`config.mk`:
```
export PLATFORM = asap7
export DESIGN_NAME = sort_mem_loader
export DESIGN_NICKNAME = d
export VERILOG_FILES = /design/src/rtl/sort_pkg.sv /design/src/rtl/sort_outstanding_ctr.sv /design/src/rtl/sort_mem_loader.sv
export SDC_FILE = /design/constraint.sdc
export NUM_CORES = 1
export LEC_CHECK = 0
export BUFFER_PORTS_ARGS = -buffer_cell BUFx2_ASAP7_75t_R
export CORE_MARGIN = 2
export CORE_UTILIZATION = 54
export CORNER = BC
export CTS_CLUSTER_DIAMETER = 50
export DETAILED_ROUTE_END_ITERATION = 6
export GPL_TIMING_DRIVEN = 0
export PLACE_DENSITY = 0.82
export SYNTH_ARGS = -nofsm -noshare
export SYNTH_HDL_FRONTEND = slang
export SYNTH_SLANG_ARGS = --single-unit
```
`constraint.sdc`:
```
# times in ps, capacitances in fF
create_clock -name clk -period 462 [get_ports clk]
set_input_delay 23.1 -clock clk [delete_from_list [all_inputs] [get_ports clk]]
set_output_delay 23.1 -clock clk [all_outputs]
set_load 2 [all_outputs]
```
`src/rtl/sort_pkg.sv`:
```
// Shared types and constants for the parallel bubble sorter and its memory loader.
package sort_pkg;

    localparam int ELEM_W            = 64;
    localparam int ELEM_BYTES        = 8;
    localparam int DEFAULT_MAX_ELEMS = 64;

    typedef logic [$clog2(DEFAULT_MAX_ELEMS)-1:0] elem_idx_t;

    typedef enum logic [1:0] {
        LD_IDLE  = 2'd0,
        LD_ISSUE = 2'd1,
        LD_DRAIN = 2'd2,
        LD_DONE  = 2'd3
    } loader_state_e;

    // True when the byte range [base, base + ELEM_BYTES*count) runs past 2^64.
    function automatic logic addr_range_overflow(input logic [63:0] base,
                                                 input logic [63:0] count);
        logic [66:0] end_addr;
        end_addr = {3'b000, base} + {count, 3'b000};
        return (end_addr[66:64] != 3'b000);
    endfunction

endpackage

```
`src/rtl/sort_outstanding_ctr.sv`:
```
// Up/down counter of in-flight memory reads with a full flag at MAX_OUT.
module sort_outstanding_ctr #(
    parameter int MAX_OUT = 4,
    parameter int CNT_W   = $clog2(MAX_OUT + 1)
) (
    input  logic             clk,
    input  logic             nreset,
    input  logic             clr,
    input  logic             inc,
    input  logic             dec,
    output logic [CNT_W-1:0] count,
    output logic             full
);

    logic [CNT_W-1:0] count_r;

    // In-flight count register; a simultaneous inc and dec cancel out.
    always_ff @(posedge clk or negedge nreset) begin
        if (!nreset) begin
            count_r <= {CNT_W{1'b0}};
        end else if (clr) begin
            count_r <= {CNT_W{1'b0}};
        end else begin
            case ({inc, dec})
                2'b10:   count_r <= count_r + CNT_W'(1'b1);
                2'b01:   count_r <= count_r - CNT_W'(1'b1);
                default: count_r <= count_r;
            endcase
        end
    end

    assign count = count_r;
    assign full  = (count_r >= CNT_W'(MAX_OUT));

endmodule

```
`src/rtl/sort_mem_loader.sv`:
```
// Fetches a block of 64-bit elements from memory into the sorter buffer.
// Optional response watchdog enabled by defining SORT_LOADER_TIMEOUT_EN.
import sort_pkg::*;

module sort_mem_loader #(
    parameter int MAX_ELEMS       = DEFAULT_MAX_ELEMS,
    parameter int MAX_OUTSTANDING = 4,
    parameter int TIMEOUT_CYCLES  = 1024
) (
    input  logic                         clk,
    input  logic                         nreset,
    input  logic                         start,
    input  logic [63:0]                  start_address,
    input  logic [63:0]                  no_of_elements,
    output logic                         busy,
    output logic                         done,
    output logic                         error,
    output logic                         mem_req_valid,
    input  logic                         mem_req_ready,
    output logic [63:0]                  mem_req_addr,
    input  logic                         mem_rsp_valid,
    input  logic [ELEM_W-1:0]            mem_rsp_data,
    output logic                         elem_we,
    output logic [$clog2(MAX_ELEMS)-1:0] elem_idx,
    output logic [ELEM_W-1:0]            elem_data
);

    localparam int IDX_W = $clog2(MAX_ELEMS);
    localparam int CNT_W = IDX_W + 1;
    localparam int OUT_W = $clog2(MAX_OUTSTANDING + 1);

    loader_state_e     state_r;
    loader_state_e     state_s;
    logic [63:0]       base_r;
    logic [CNT_W-1:0]  count_r;
    logic [CNT_W-1:0]  issued_r;
    logic [CNT_W-1:0]  received_r;
    logic              done_r;
    logic              error_r;
    logic              elem_we_r;
    logic [IDX_W-1:0]  elem_idx_r;
    logic [ELEM_W-1:0] elem_data_r;

    logic              active_s;
    logic              req_valid_s;
    logic              xfer_s;
    logic              rsp_take_s;
    logic [CNT_W-1:0]  issued_nxt_s;
    logic [CNT_W-1:0]  received_nxt_s;
    logic              cmd_bad_s;
    logic              cmd_zero_s;
    logic              reject_s;
    logic              launch_s;
    logic              timeout_s;
    logic [OUT_W-1:0]  out_count_s;
    logic              out_full_s;

    assign active_s    = (state_r == LD_ISSUE) || (state_r == LD_DRAIN);
    assign req_valid_s = (state_r == LD_ISSUE) && (issued_r < count_r) && !out_full_s;
    assign xfer_s      = req_valid_s && mem_req_ready;
    assign rsp_take_s  = active_s && mem_rsp_valid;

    assign issued_nxt_s   = issued_r + CNT_W'(xfer_s);
    assign received_nxt_s = received_r + CNT_W'(rsp_take_s);

    assign cmd_zero_s = (no_of_elements == 64'd0);
    assign cmd_bad_s  = (no_of_elements > 64'(MAX_ELEMS))
                     || (start_address[2:0] != 3'b000)
                     || addr_range_overflow(start_address, no_of_elements);
    assign reject_s   = (state_r == LD_IDLE) && start && cmd_bad_s;
    assign launch_s   = (state_r == LD_IDLE) && start && !cmd_bad_s && !cmd_zero_s;

    // Decrement is guarded so a response with nothing in flight cannot wrap the count.
    sort_outstanding_ctr #(
        .MAX_OUT (MAX_OUTSTANDING),
        .CNT_W   (OUT_W)
    ) u_outstanding (
        .clk    (clk),
        .nreset (nreset),
        .clr    (launch_s),
        .inc    (xfer_s),
        .dec    (rsp_take_s && (out_count_s != {OUT_W{1'b0}})),
        .count  (out_count_s),
        .full   (out_full_s)
    );

`ifdef SORT_LOADER_TIMEOUT_EN
    localparam int WD_W = $clog2(TIMEOUT_CYCLES + 1);

    logic [WD_W-1:0] wd_r;
    logic            wd_inc_s;

    assign wd_inc_s  = active_s && (out_count_s != {OUT_W{1'b0}}) && !mem_rsp_valid;
    assign timeout_s = wd_inc_s && (wd_r == WD_W'(TIMEOUT_CYCLES - 1));

    // Watchdog: counts silent cycles with reads in flight, cleared by any response.
    always_ff @(posedge clk or negedge nreset) begin
        if (!nreset) begin
            wd_r <= {WD_W{1'b0}};
        end else if (wd_inc_s) begin
            wd_r <= wd_r + WD_W'(1'b1);
        end else begin
            wd_r <= {WD_W{1'b0}};
        end
    end
`else
    assign timeout_s = 1'b0;
`endif

    // State register.
    always_ff @(posedge clk or negedge nreset) begin
        if (!nreset) begin
            state_r <= LD_IDLE;
        end else begin
            state_r <= state_s;
        end
    end

    // Next-state logic; completion looks at this cycle's response so done trails the last write by one cycle.
    always_comb begin
        state_s = state_r;
        case (state_r)
            LD_IDLE: begin
                if (start && !cmd_bad_s) begin
                    state_s = cmd_zero_s ? LD_DONE : LD_ISSUE;
                end else begin
                    state_s = LD_IDLE;
                end
            end
            LD_ISSUE, LD_DRAIN: begin
                if (timeout_s) begin
                    state_s = LD_IDLE;
                end else if (issued_nxt_s == count_r) begin
                    state_s = (received_nxt_s == count_r) ? LD_DONE : LD_DRAIN;
                end else begin
                    state_s = LD_ISSUE;
                end
            end
            LD_DONE: state_s = LD_IDLE;
            default: state_s = LD_IDLE;
        endcase
    end

    // Command latch and issue/receive progress counters.
    always_ff @(posedge clk or negedge nreset) begin
        if (!nreset) begin
            base_r     <= 64'd0;
            count_r    <= {CNT_W{1'b0}};
            issued_r   <= {CNT_W{1'b0}};
            received_r <= {CNT_W{1'b0}};
        end else if (launch_s) begin
            base_r     <= start_address;
            count_r    <= no_of_elements[CNT_W-1:0];
            issued_r   <= {CNT_W{1'b0}};
            received_r <= {CNT_W{1'b0}};
        end else begin
            issued_r   <= issued_nxt_s;
            received_r <= received_nxt_s;
        end
    end

    // Registered status pulses and buffer write port.
    always_ff @(posedge clk or negedge nreset) begin
        if (!nreset) begin
            done_r      <= 1'b0;
            error_r     <= 1'b0;
            elem_we_r   <= 1'b0;
            elem_idx_r  <= {IDX_W{1'b0}};
            elem_data_r <= {ELEM_W{1'b0}};
        end else begin
            done_r    <= (state_r == LD_DONE);
            error_r   <= reject_s || timeout_s;
            elem_we_r <= rsp_take_s;
            if (rsp_take_s) begin
                elem_idx_r  <= received_r[IDX_W-1:0];
                elem_data_r <= mem_rsp_data;
            end
        end
    end

    assign busy          = (state_r != LD_IDLE);
    assign done          = done_r;
    assign error         = error_r;
    assign mem_req_valid = req_valid_s;
    assign mem_req_addr  = req_valid_s ? (base_r + 64'(issued_r) * 64'(ELEM_BYTES)) : 64'd0;
    assign elem_we       = elem_we_r;
    assign elem_idx      = elem_idx_r;
    assign elem_data     = elem_data_r;

endmodule

```
# == Word-level counts from Yosys, hierarchy flattened ==
# Index checks and enable logic that the tools add are counted.
# op_classes
add_sub_neg,6
order_cmp,3
n_eq_ne,7
muxes,10
n_reduce_logical,24
# ops
operator,n
$add 64x67->67,1
$add 64x10->64,1
$gt 64x7->1 const B,1
$logic_not 64->1,1
$mux 64,1
$add 7x1->7,2
$eq 7x7->1,2
$mux 7,2
$reduce_bool 3->1,4
$logic_and 1x1->1,10
$lt 7x7->1,1
$eq 2x2->1 const B,3
$mux 2,3
$pmux 2 s3,1
$pmux 3 s2,1
$eq 2x1->1 const B,2
$add 3x1->3 const B,1
$ge 3x3->1 const B,1
$logic_not 1->1,3
$logic_or 1x1->1,3
$mux 3,1
$sub 3x1->3 const B,1
$logic_not 2->1,1
$reduce_bool 2->1,1
other kinds (2),2
# totals
ff_bits,163
inputBits,197
out_inout_bits,139

# == Logic depth before layout (Yosys ltp) ==
# Gate-level depths: netlist of run 1.
# depth
word_depth,8
mapped_depth,14
depth_no_buf,12

# == Cells and area by module ==
# Synthesis of run 1 repeated with hierarchy kept, for this count alone.
# hier_totals
hier_cells,1142
hier_area_um2,156.648
# by_module_without_submodules
module,n_inst,cells_each,area_per_inst_um2
sort_mem_loader,1,1119,153.542
sort_outstanding_ctr,1,23,3.106

# == Least setup slack after synthesis of run 1 ==
# No wires, ideal clock.
# synth_timing
kind,flip-flop to output port
startpoint,reg issued_r[0]
endpoint,out mem_req_addr[43]
arrival_time_ps,390.6
required_time_ps,438.9
setup_slack_ps,48.3
path_stages_with_launch,15
path_cell_list,DFFASRHQNx1 > OR2x2 > FAx1 > FAx1 > MAJx2 > MAJx2 > OA21x2 > OR5x1 > BUFx3 > OR2x2 > BUFx2 > OR4x1 > OR2x2 > OR5x1 > AND3x1
# synth_between
elab_chain_len,4
# synth_rtl
item,line,text
"start, declared",sort_mem_loader.sv:36,logic [CNT_W-1:0] issued_r;
"start signal, assigned",sort_mem_loader.sv:149,issued_r <= {CNT_W{1'b0}};
"start signal, assigned",sort_mem_loader.sv:154,issued_r <= {CNT_W{1'b0}};
"start signal, assigned",sort_mem_loader.sv:157,issued_r <= issued_nxt_s;
"parallel branches: the longest is 3 deep, another holds $add 64x10->64",--,
$mux 64 (*),sort_mem_loader.sv:185,assign mem_req_addr = req_valid_s ? (base_r + 64'(issued_r) * 64'(ELEM_BYTES)) : 64'd0;
"end, declared",sort_mem_loader.sv:20,"output logic [63:0] mem_req_addr,"
# Mark *: on every way between the ends.

# == Worst setup path after layout of run 1 ==
# layout_timing
startpoint,reg issued_r[0]
endpoint,out mem_req_addr[56]
# The elaborated chain is that of the path after synthesis.

==> results of run 1 <==
[placed cells by master (no fill, tap or decap), types with 13 or more instances in the layout]
cell type and count:
XNOR2x2_ASAP7_75t_R 13, OA211x2_ASAP7_75t_R 19, INVx1_ASAP7_75t_R 99, AND2x2_ASAP7_75t_R 37, OR3x1_ASAP7_75t_R 41, AND4x1_ASAP7_75t_R 15, OR4x1_ASAP7_75t_R 39, OAI21x1_ASAP7_75t_R 20
BUFx3_ASAP7_75t_R 39, OA21x2_ASAP7_75t_R 91, DFFASRHQNx1_ASAP7_75t_R 163, NAND2x1_ASAP7_75t_R 126, OR2x2_ASAP7_75t_R 19, TIEHIx1_ASAP7_75t_R 163, AND3x1_ASAP7_75t_R 127, AO22x1_ASAP7_75t_R 14
BUFx10_ASAP7_75t_R 16, BUFx2_ASAP7_75t_R 699, XOR2x2_ASAP7_75t_R 54, MAJx2_ASAP7_75t_R 25, AO21x1_ASAP7_75t_R 85, NOR2x1_ASAP7_75t_R 28
[sequential cells by signal (all words and copies together), names as in the netlist, 2 cells and up]
register	cells
elem_idx	6
u_outstanding.count	3
count_r	7
elem_data	64
state_r	2
base_r	64
issued_r	7
received_r	7
[path summary, 6_finish.rpt]
check | depth (start not counted) | startpoint | to
max | 14 | issued_r[0] | mem_req_addr[56]
min | 4 | start_address[61] | base_r[61]
max reg2reg | 8 | issued_r[6] | state_r[1]
min reg2reg | 1 | base_r[1] | base_r[1]
max in group asynchronous | 7 | nreset | received_r[3]
min in group asynchronous | 6 | nreset | elem_data[11]
[worst register-to-register path: stages, from the launching register on]
cell,delay [ps]
DFFASRHQNx1_ASAP7_75t_R,59
XNOR2x2_ASAP7_75t_R,32
AOI211x1_ASAP7_75t_R,42
OA211x2_ASAP7_75t_R,55
OAI21x1_ASAP7_75t_R,17
OR4x1_ASAP7_75t_R,27
AND5x1_ASAP7_75t_R,33
OA211x2_ASAP7_75t_R,22
AO22x1_ASAP7_75t_R,18
[cells by family (layout without fill, tap and decap cells)]
| logic type | after synthesis | after routing | share of synthesized area [%] |
|---|---|---|---|
| simple gates | 454 | 454 | 26.7 |
| compound gates | 261 | 261 | 18.1 |
| buf+inv | 157 | 877 | 5.59 |
| xor+xnor | 68 | 68 | 7.07 |
| other cells | 1 | 163 | 0.0283 |
| fa+ha+maj | 28 | 28 | 2.52 |
| flops | 163 | 163 | 40.0 |
[stage by stage]
stage	hold WS [ps]	utilization (%)	worst slack (ps)	cells
after global placement	41.4	67.2	6.63	1753
after global routing	0.164	79.0	-20.2	2138
final	1.50	79.0	-12.0	2138
after floorplan	6.20	-	48.3	1294
after detailed placement	34.1	67.5	4.21	1756
after CTS	0.402	78.7	-13.4	2128
[cell type report]
cell class	count	area, sq um
fillers	1204	59.2
clock inverters	13	2.20
plain buffers	55	4.10
multi-input cells	811	84.0
well taps	124	3.62
repair buffers	690	51.8
inverters	100	4.39
clock buffers	19	3.78
tie cells	163	7.13
flip-flops and latches	163	61.8
[timing repair]
action / CTS / global route
resized for setup: 16 / 8
setup buffers: 15 / 9
setup endpoints to repair: 28 / 18
hold buffers: 326 / 2
hold endpoints to repair: 174 / 2
cloned: 0 / 0
pin swaps: 24 / 10
[metal layers]
metal  wire (um)  vias up  global-route usage [%]  part of all wire [%]
M3          2400     1430                    27.7                    47
M1             -     5492                       -                     -
M6             0        2                       0                     0
M4           865      211                    6.15                    17
M5           267        2                    4.38                   5.2
M7             0        -                       0                     0
M2          1560     7975                    28.1                    31
[report_power, final]
group          internal (mW)  switching, mW
logic                  0.546          0.596
clock network          0.252          0.239
registers              0.714         0.0664
total                   1.51          0.901
==> results_dict.tcl, run 1 <==
set metrics [dict create \
    synthCells 1132 \
    vias_in_the_first_global_route 14000 \
    drt-total-wl_um 5090 \
    post_dp_cell_area_sq_um 190 \
    regToRegSetupSlack_ps 140 \
    cp_num_buf_inv 2 \
    rsz0062_at_grt "yes" \
    ctsRootBufferMaster "BUFx4_ASAP7_75t_R" \
    mappedNetlistArea_sq_um 154 \
    globalplace.congestion 0.590 \
    globalRouteTotalUtil_pct 13.5 \
    worstHoldPathType "in2reg" \
    detail_route.first_pass.iterations 4 \
    worst_setup_path_start_kind "register" \
    period_utilisation_layout_pct 103 \
    htreeDepth 4 \
    dieArea_sq_um 437 \
    critical_path.endpoint_type "output port" \
    ys_warn_count 1 \
    yosys_register_bits 163 \
    cell_pwr_density_mw_per_mm2 10800 \
    synthToLayoutAreaGrowth_pct 44.3 \
    max-vdd-ir-drop_uv 3880 \
    clock_latency_ps 66 \
    syn_avg_cell_area_sq_um 0.136 \
    netlist-cell-type-count 38 \
    static_leakage_nw 143 \
    path_clk_slew_ps 14 \
    detail-route-antenna-nets 0 \
    synth-async-reset-ratio_pct 100 \
    cts-root-to-sink-buffers 2 \
    pin_count_of_the_biggest_net_entering_global_routing 55 \
    critical-path-top-delay-family "simple AND/OR/NAND/NOR gates" \
    crit_path_kind "reg2out" \
    final-setup-viol-count 11 \
    detail_routed_net_length_per_standard_cell_um 2.38 \
    cts_inserted_buffers 17 \
    period_minus_slack_ps 474 \
    cts_tree "done" \
    port_buffers 335 \
    status "complete, but fails checks" \
    initial_utilization_pct 54.7 \
    core_region_area_sq_um 282 \
    most_used_flip_flop_cell_after_synthesis "DFFASRHQNx1_ASAP7_75t_R" \
    drt_first_iter_violations 304 \
    synth_top_area_share_pct 40.0 \
    stdcell_area_sq_um 223 \
    place.detailed.hpwl_um 3690 \
    cap_violations 0 \
    timing.setup.tns_ps -59.6 \
    synth_common_cells "DFFASRHQNx1_ASAP7_75t_R (163), AND3x1_ASAP7_75t_R (127), NAND2x1_ASAP7_75t_R (126), INVx1_ASAP7_75t_R (100), OA21x2_ASAP7_75t_R (91)" \
    rows 62 \
    floorplan.die.height_um 20.9 \
    post_route_cells_drive_above_1_share_pct 51.9 \
    worst-slew-pin-transition_ps 144 \
    worstPathArrival_ps 451 \
    hold_vio_cnt_final 0 \
    timing.critical_path.slowest_cell_delay_ps 45 \
    critPathSlowestCell "DFFASRHQNx1_ASAP7_75t_R" \
    timing.fmax_mhz 2110 \
    routed_via_density 7.07 \
    share_of_the_yosys_chip_area_belonging_to_registers_pct 40.0 \
    finalNetCount 2201 \
    drv_slew 0 \
    num_antenna_cells 0 \
    remaining_drc_errors 0 \
    synthDominantAreaCellType "DFFASRHQNx1_ASAP7_75t_R" \
    grt_first_pass_wirelength_um 7540 \
    synth.top_cells.by_area "DFFASRHQNx1_ASAP7_75t_R (40%), AND3x1_ASAP7_75t_R (7.2%), NAND2x1_ASAP7_75t_R (7.1%)" \
    cts.sinks 163 \
    setup_ws_ps -12.0 \
    post-synth-top-count-cell "DFFASRHQNx1_ASAP7_75t_R" \
    die_w_um 20.9 \
    failing_checks "setup timing" \
    power.total_mw 2.41 \
    timing.critical_path.cells "OR2x2, FAx1, FAx1, MAJx2, MAJx2, OA21x2, OR5x1, BUFx6f, OR3x1, OR3x2, OR3x1, OR4x1, AND3x1, BUFx3" \
    io-pin-count 336 \
    route.vias.total 15100 \
    finClkSkew_ps 5.31 \
    grt_overflow 0 \
    max_slew_margin_pct 55.1 \
    worst-path-max-fanout 5 \
    worstPathRequired_ps 439 \
]
Note: power is estimated with default switching activity, not from simulation.
==> run 2, diff against run 1 <==
CORE_UTILIZATION = 35   (was 54)
PLACE_DENSITY = unset   (was 0.82)
==> run 2 against run 1 <==
  * The run still ends with setup timing unresolved
  * Sequential share of layout area is 0.30 points lower
  * Sequential power hardly changed
  * Non-clock buffer count is 20 higher
  * Critical path depth stayed put
  * Flip-flop and latch count stayed put
  * Fmax is 1.9% lower
  * Via count is 2.4% lower
  * Clock skew is 0.20 ps lower
  * First-iteration DRC count is 11% lower
  * Combinational power hardly changed
  * Clock-buffer cell count is 3 higher
  * Critical path type unchanged
  * Critical endpoint unchanged
  * Largest cell class unchanged
==> results_dict.tcl, run 2 (synthesis gave the netlist of run 1 again) <==
set metrics [dict create \
    cell_pwr_density_mw_per_mm2 10700 \
    m3RoutedLength_um 2310 \
    initial_utilization_pct 35.5 \
    worst_setup_path_start_kind "register" \
    detail-route-antenna-nets 0 \
    synthToLayoutAreaGrowth_pct 45.9 \
    worst-path-max-fanout 6 \
    remaining_drc_errors 0 \
    setup_ws_ps -21.2 \
    routed_via_density 6.74 \
    core_region_area_sq_um 434 \
    place.detailed.hpwl_um 4080 \
    detail_routed_net_length_per_standard_cell_um 2.39 \
    num_antenna_cells 0 \
    final-setup-viol-count 15 \
    post_route_cells_drive_above_1_share_pct 52.6 \
    drt-total-wl_um 5230 \
    port_buffers 335 \
    clock_latency_ps 66 \
    timing.fmax_mhz 2070 \
    path_clk_slew_ps 14 \
    dr.max_layer_used "M5" \
    htreeDepth 4 \
    drt_first_iter_violations 270 \
    hold_vio_cnt_final 0 \
    rows 77 \
    floorplan.die.height_um 25.0 \
    worst-slew-pin-transition_ps 224 \
    worstPathArrival_ps 460 \
    worstHoldPathType "in2reg" \
    failing_checks "setup timing" \
    cap_violations 0 \
    io-pin-count 336 \
    cts-root-to-sink-buffers 2 \
    static_leakage_nw 144 \
    globalplace.congestion 0.575 \
    period_utilisation_layout_pct 105 \
    pin_count_of_the_biggest_net_entering_global_routing 69 \
    die_w_um 25.0 \
    finClkSkew_ps 5.12 \
    worstPathRequired_ps 439 \
    route.vias.total 14700 \
    max-vdd-ir-drop_uv 4430 \
    drv_slew 0 \
    critPathSlowestCell "DFFASRHQNx1_ASAP7_75t_R" \
    grt_overflow 0 \
    final_util_pct 51.8 \
    ctsRootBufferMaster "BUFx4_ASAP7_75t_R" \
    finalNetCount 2221 \
    m4RoutedLength_um 749 \
    place_inst 1785 \
    timing.critical_path.cells "OR2x2, FAx1, FAx1, MAJx2, MAJx2, OA21x2, OR5x1, BUFx6f, OR3x2, OR3x2, OR3x1, OR4x1, AND3x1, BUFx3" \
    timing.critical_path.slowest_cell_delay_ps 46 \
    stdcell_count 2188 \
    crit_path_kind "reg2out" \
    cts_tree "done" \
    dieArea_sq_um 625 \
    mostFrequentLayoutCells "BUFx2_ASAP7_75t_R (706), DFFASRHQNx1_ASAP7_75t_R (163), TIEHIx1_ASAP7_75t_R (163)" \
    detail_route.first_pass.iterations 4 \
    globalRouteTotalUtil_pct 9.76 \
    period_minus_slack_ps 483 \
    cts.sinks 163 \
    cts_inserted_buffers 17 \
    vias_in_the_first_global_route 13300 \
    grt_first_pass_wirelength_um 7660 \
    final_common_cell "BUFx2_ASAP7_75t_R" \
    status "complete, but fails checks" \
    max_slew_margin_pct 30.1 \
    detail_route.wirelength.m2_um 1920 \
    rsz0062_at_grt "yes" \
    critical_path.endpoint_type "output port" \
]
run 2: changes by cell type in the layout (fill, tap and decap cells not counted), sizes merged:
cell	previous run	this run
BUF	764	787
CKINVDC	4	3
INV	109	107
run 2: critical path, delay by kind of cell (launching register included):
family / cells / cell delay [ps]
AND/OR/NAND/NOR: 7 / 197
adder cells (fa/ha/maj): 4 / 91
flip-flops: 1 / 46
buffers and inverters: 2 / 34
AO/OA/AOI/OAI: 1 / 21
run 2: cell type report:
class | count | area, sq um
multi-input cells | 811 | 84.1
inverters | 100 | 4.39
tie cells | 163 | 7.13
plain buffers | 55 | 4.10
fillers | 2335 | 209
repair buffers | 710 | 53.5
flip-flops and latches | 163 | 61.8
clock buffers | 22 | 4.10
well taps | 154 | 4.49
clock inverters | 10 | 1.69
run 2: routing by layer:
| layer | global-route usage (%) | vias up |
|---|---|---|
| M7 | 0 | - |
| M6 | 0 | 0 |
| M5 | 2.94 | 0 |
| M4 | 4.86 | 162 |
| M3 | 18.3 | 1021 |
| M2 | 21.9 | 8028 |
| M1 | - | 5533 |
run 2: worst paths after layout:
check	startpoint	to	slack, ps	cells after the start
hold reg to reg	base_r[1]	base_r[1]	42	1
max in group asynchronous	nreset	count_r[4]	369	5
setup / recovery	issued_r[0]	mem_req_addr[56]	-21	14
min in group asynchronous	nreset	elem_data[18]	12	5
hold / removal	start_address[61]	base_r[61]	2	4
setup reg to reg	issued_r[6]	state_r[1]	131	8
run 2: power breakdown:
group          switching, mW  leakage [nW]  total (mW)  internal, mW
Combinational          0.587           120        1.14         0.549
Sequential            0.0633          19.9       0.778         0.715
Clock                  0.230          4.67       0.492         0.262
Total                  0.880           144        2.41          1.53
run 2: what timing repair did:
action / CTS / global route
resized for setup: 29 / 13
endpoints found under the hold margin: 183 / 13
endpoints found under the setup margin: 34 / 27
pin swaps: 24 / 22
hold buffers: 331 / 13
setup buffers: 14 / 17
gates cloned: 0 / 0
run 2: through the flow:
stage	worst slack (ps)	TNS, ps	power, mW	hold slack, ps	instance area, sq um
final	-21.2	-170	2.41	2.15	225
after global routing	-36.7	-510	2.49	0.124	225
after CTS	-33.1	-389	2.41	0.0362	223
after detailed placement	0.552	0	1.86	35.8	191
after global placement	0.491	0	1.85	41.8	190
after floorplan	48.3	0	1.53	6.20	161
==> run 3, diff against run 2 <==
ABC_AREA = 1   (was unset)
CTS_CLUSTER_DIAMETER = 25   (was 50)
==> run 3 against run 2 <==
  * The run now ends clean
  * First-iteration DRC count shrank 31%
  * Sequential power is 41% lower
  * Synthesized cell count increased by 25%
  * Non-clock buffer count is 2 higher
  * Total power down 34%
  * Routed wire length up 1.6%
  * Critical path depth is 6 higher
  * Clock-buffer cell count did not move
  * Final cell count increased by 14%
  * Flip-flop and latch count stayed put
  * Clock skew rose by 1.2 ps
  * Register-to-register slack better by 4 ps
  * Critical path type unchanged
  * Critical endpoint is now mem_req_addr[55]
  * Largest power group is now clock
==> results_dict.tcl, run 3 <==
set metrics [dict create \
    worstPathArrival_ps 415 \
    cts.sinks 163 \
    mappedNetlistArea_sq_um 180 \
    cts_inserted_buffers 17 \
    globalRouteTotalUtil_pct 8.93 \
    cts-root-to-sink-buffers 2 \
    worst-path-max-fanout 5 \
    post-synth-top-count-cell "INVx1_ASAP7_75t_R" \
    initial_utilization_pct 35.5 \
    multi_input_area_sq_um 104 \
    status "finished, final reports clean" \
    critPathSlowestCell "DFFASRHQNx1_ASAP7_75t_R" \
    place_inst 2079 \
    core_region_area_sq_um 507 \
    dieArea_sq_um 712 \
    rows 83 \
    die_w_um 26.7 \
    port_buffers 335 \
    grt_first_pass_wirelength_um 8040 \
    detail_routed_net_length_per_standard_cell_um 2.14 \
    cts_tree "done" \
    finClkSkew_ps 6.35 \
    drt_first_iter_violations 185 \
    timing.critical_path.cells "INVx1, NAND2x1, FAx1, FAx1, INVx1, OA21x2, INVx2, AOI21x1, NAND2x1, AOI21x1, NAND3x2, NOR2x2, NAND2x2, NOR2x1, NAND2x1, INVx1, NAND2x1, OAI21x1, AOI21x1, BUFx2" \
    period_minus_slack_ps 438 \
    floorplan.die.height_um 26.7 \
    ys_warn_count 1 \
    synth_top_area_share_pct 34.3 \
    regArea_sq_um 61.8 \
    crit_path_kind "reg2out" \
    static_leakage_nw 142 \
    max_slew_margin_pct 50.3 \
    cap_violations 0 \
    timing.critical_path.slowest_cell_delay_ps 44 \
    setup_ws_ps 24.1 \
    most_used_flip_flop_cell_after_synthesis "DFFASRHQNx1_ASAP7_75t_R" \
    drt-total-wl_um 5320 \
    globalplace.congestion 0.567 \
    pin_count_of_the_biggest_net_entering_global_routing 66 \
    vias_in_the_first_global_route 14900 \
    rsz0062_at_grt "no" \
    ctsRootBufferMaster "BUFx8_ASAP7_75t_R" \
    synthDominantAreaCellType "DFFASRHQNx1_ASAP7_75t_R" \
    num_antenna_cells 0 \
    remaining_drc_errors 0 \
    clock_latency_ps 62 \
    synthToLayoutAreaGrowth_pct 40.4 \
    max-vdd-ir-drop_uv 3630 \
    hold_vio_cnt_final 0 \
    mostFrequentLayoutCells "BUFx2_ASAP7_75t_R (743), INVx1_ASAP7_75t_R (227), NOR2x1_ASAP7_75t_R (167)" \
    grt_overflow 0 \
    synth.top_cells.by_area "DFFASRHQNx1_ASAP7_75t_R (34%), NOR2x1_ASAP7_75t_R (8.1%), NAND3x1_ASAP7_75t_R (7.9%)" \
    route.vias.total 15600 \
    drv_slew 0 \
    post_route_cells_drive_above_1_share_pct 42.1 \
    stdcell_count 2484 \
    detail_route.first_pass.iterations 4 \
    final-setup-viol-count 0 \
    syn_avg_cell_area_sq_um 0.127 \
    share_of_the_yosys_chip_area_belonging_to_registers_pct 34.3 \
    detail-route-antenna-nets 0 \
    htreeDepth 4 \
    io-pin-count 336 \
    finalNetCount 2505 \
    cell_pwr_density_mw_per_mm2 6240 \
    cp_common_cell "NAND2x1_ASAP7_75t_R" \
    place_worst_setup_slack_ps 11.3 \
    netlist-cell-type-count 43 \
    synth-async-reset-ratio_pct 100 \
    place.detailed.hpwl_um 4210 \
    worstPathRequired_ps 439 \
    worstHoldPathType "in2reg" \
    timing.fmax_mhz 2280 \
    worst-slew-pin-transition_ps 159 \
    final_common_cell "BUFx2_ASAP7_75t_R" \
    critical_path.endpoint_type "output port" \
    period_utilisation_layout_pct 94.8 \
    routed_via_density 6.28 \
    filler_cell_count 2627 \
    synth_common_cells "INVx1_ASAP7_75t_R (228), NOR2x1_ASAP7_75t_R (167), DFFASRHQNx1_ASAP7_75t_R (163), NAND2x1_ASAP7_75t_R (160), AO21x1_ASAP7_75t_R (109)" \
    worst_setup_path_start_kind "register" \
    synthCells 1414 \
    path_clk_slew_ps 11 \
    yosys_register_bits 163 \
    timing.setup.tns_ps 0 \
]
run 3: cell count changes after synthesis, moves of 15 or more:
cell | previous run | this run
MAJx2_ASAP7_75t_R | 25 | 10
NOR2x1_ASAP7_75t_R | 28 | 167
OR3x1_ASAP7_75t_R | 42 | 1
INVx1_ASAP7_75t_R | 100 | 228
AND3x1_ASAP7_75t_R | 127 | 62
OR4x1_ASAP7_75t_R | 39 | 19
OA21x2_ASAP7_75t_R | 91 | 10
OAI21x1_ASAP7_75t_R | 20 | 98
NAND3x1_ASAP7_75t_R | 1 | 89
OA211x2_ASAP7_75t_R | 19 | 3
AOI21x1_ASAP7_75t_R | 10 | 30
NAND2x1_ASAP7_75t_R | 126 | 160
AO21x1_ASAP7_75t_R | 85 | 109
run 3: worst paths after layout:
path                       slack (ps)               end  cells past startpoint        from
min                                 3             error                      4       start
max reg2reg                       135        state_r[1]                     12  count_r[2]
max in group asynchronous         390        base_r[15]                      4      nreset
min in group asynchronous           7     elem_data[50]                      4      nreset
max                                24  mem_req_addr[55]                     20   base_r[3]
min reg2reg                        43         base_r[0]                      1   base_r[0]
run 3: critical path, delay by kind of cell (launching register included):
kind            cells  cell delay [ps]
simple gates        8              133
compound gates      5               63
fa+ha+maj           2               39
flops               1               44
buf+inv             5               66
run 3: metal layers:
layer	wire length (um)	part of all wire, %	vias to the layer above	track usage (%)
M1	-	-	6147	-
M2	1940	36	8398	18.9
M3	2540	48	881	18.2
M4	614	12	165	4.00
M5	222	4.2	0	2.50
M6	0	0	0	0
M7	0	0	-	0
run 3: cells by family (layout without fill, tap and decap cells):
| family | Yosys count | count (layout) | share of synthesized area (%) |
|---|---|---|---|
| and+or+nand+nor | 616 | 616 | 35.0 |
| buffers and inverters | 289 | 1031 | 8.21 |
| AOI/OAI and AO/OA | 277 | 277 | 16.5 |
| DFF | 163 | 163 | 34.3 |
| xor gates and xnor gates | 55 | 55 | 4.90 |
| adders and majority gates | 13 | 13 | 1.07 |
| other | 1 | 163 | 0.0243 |
run 3: cell type report:
type / instances / share of cell area (%)
multi-input cells: 961 / 41.1
plain buffers: 57 / 1.76
flip-flops and latches: 163 / 24.4
repair buffers: 710 / 20.8
clock buffers: 22 / 2.47
inverters: 232 / 4.09
tie cells: 163 / 2.82
well taps: 166 / 1.91
clock inverters: 10 / 0.657
run 3: metrics by stage:
stage | power [mW] | cell area, sq um | hold slack (ps) | util (%)
3_3_place_gp | 0.847 | 216 | 37.9 | 42.7
6_report | 1.58 | 253 | 2.78 | 49.9
4_1_cts | 1.59 | 252 | 0.122 | 49.7
5_1_grt | 1.63 | 253 | 0.0977 | 49.9
3_5_place_dp | 0.851 | 217 | 38.1 | 42.8
2_1_floorplan | 0.725 | 187 | 6.20 | -
run 3: repair_timing:
action | in CTS | in global routing
setup buffers | 8 | 3
pin swaps | 4 | 6
hold buffers | 359 | 3
endpoints found under the hold margin | 173 | 3
gates resized for setup | 2 | 4
setup endpoints to repair | 34 | 15
run 3: where the power goes:
| part | switching, mW | internal (mW) |
|---|---|---|
| sequential | 0.0312 | 0.426 |
| clock | 0.258 | 0.404 |
| combinational | 0.212 | 0.246 |
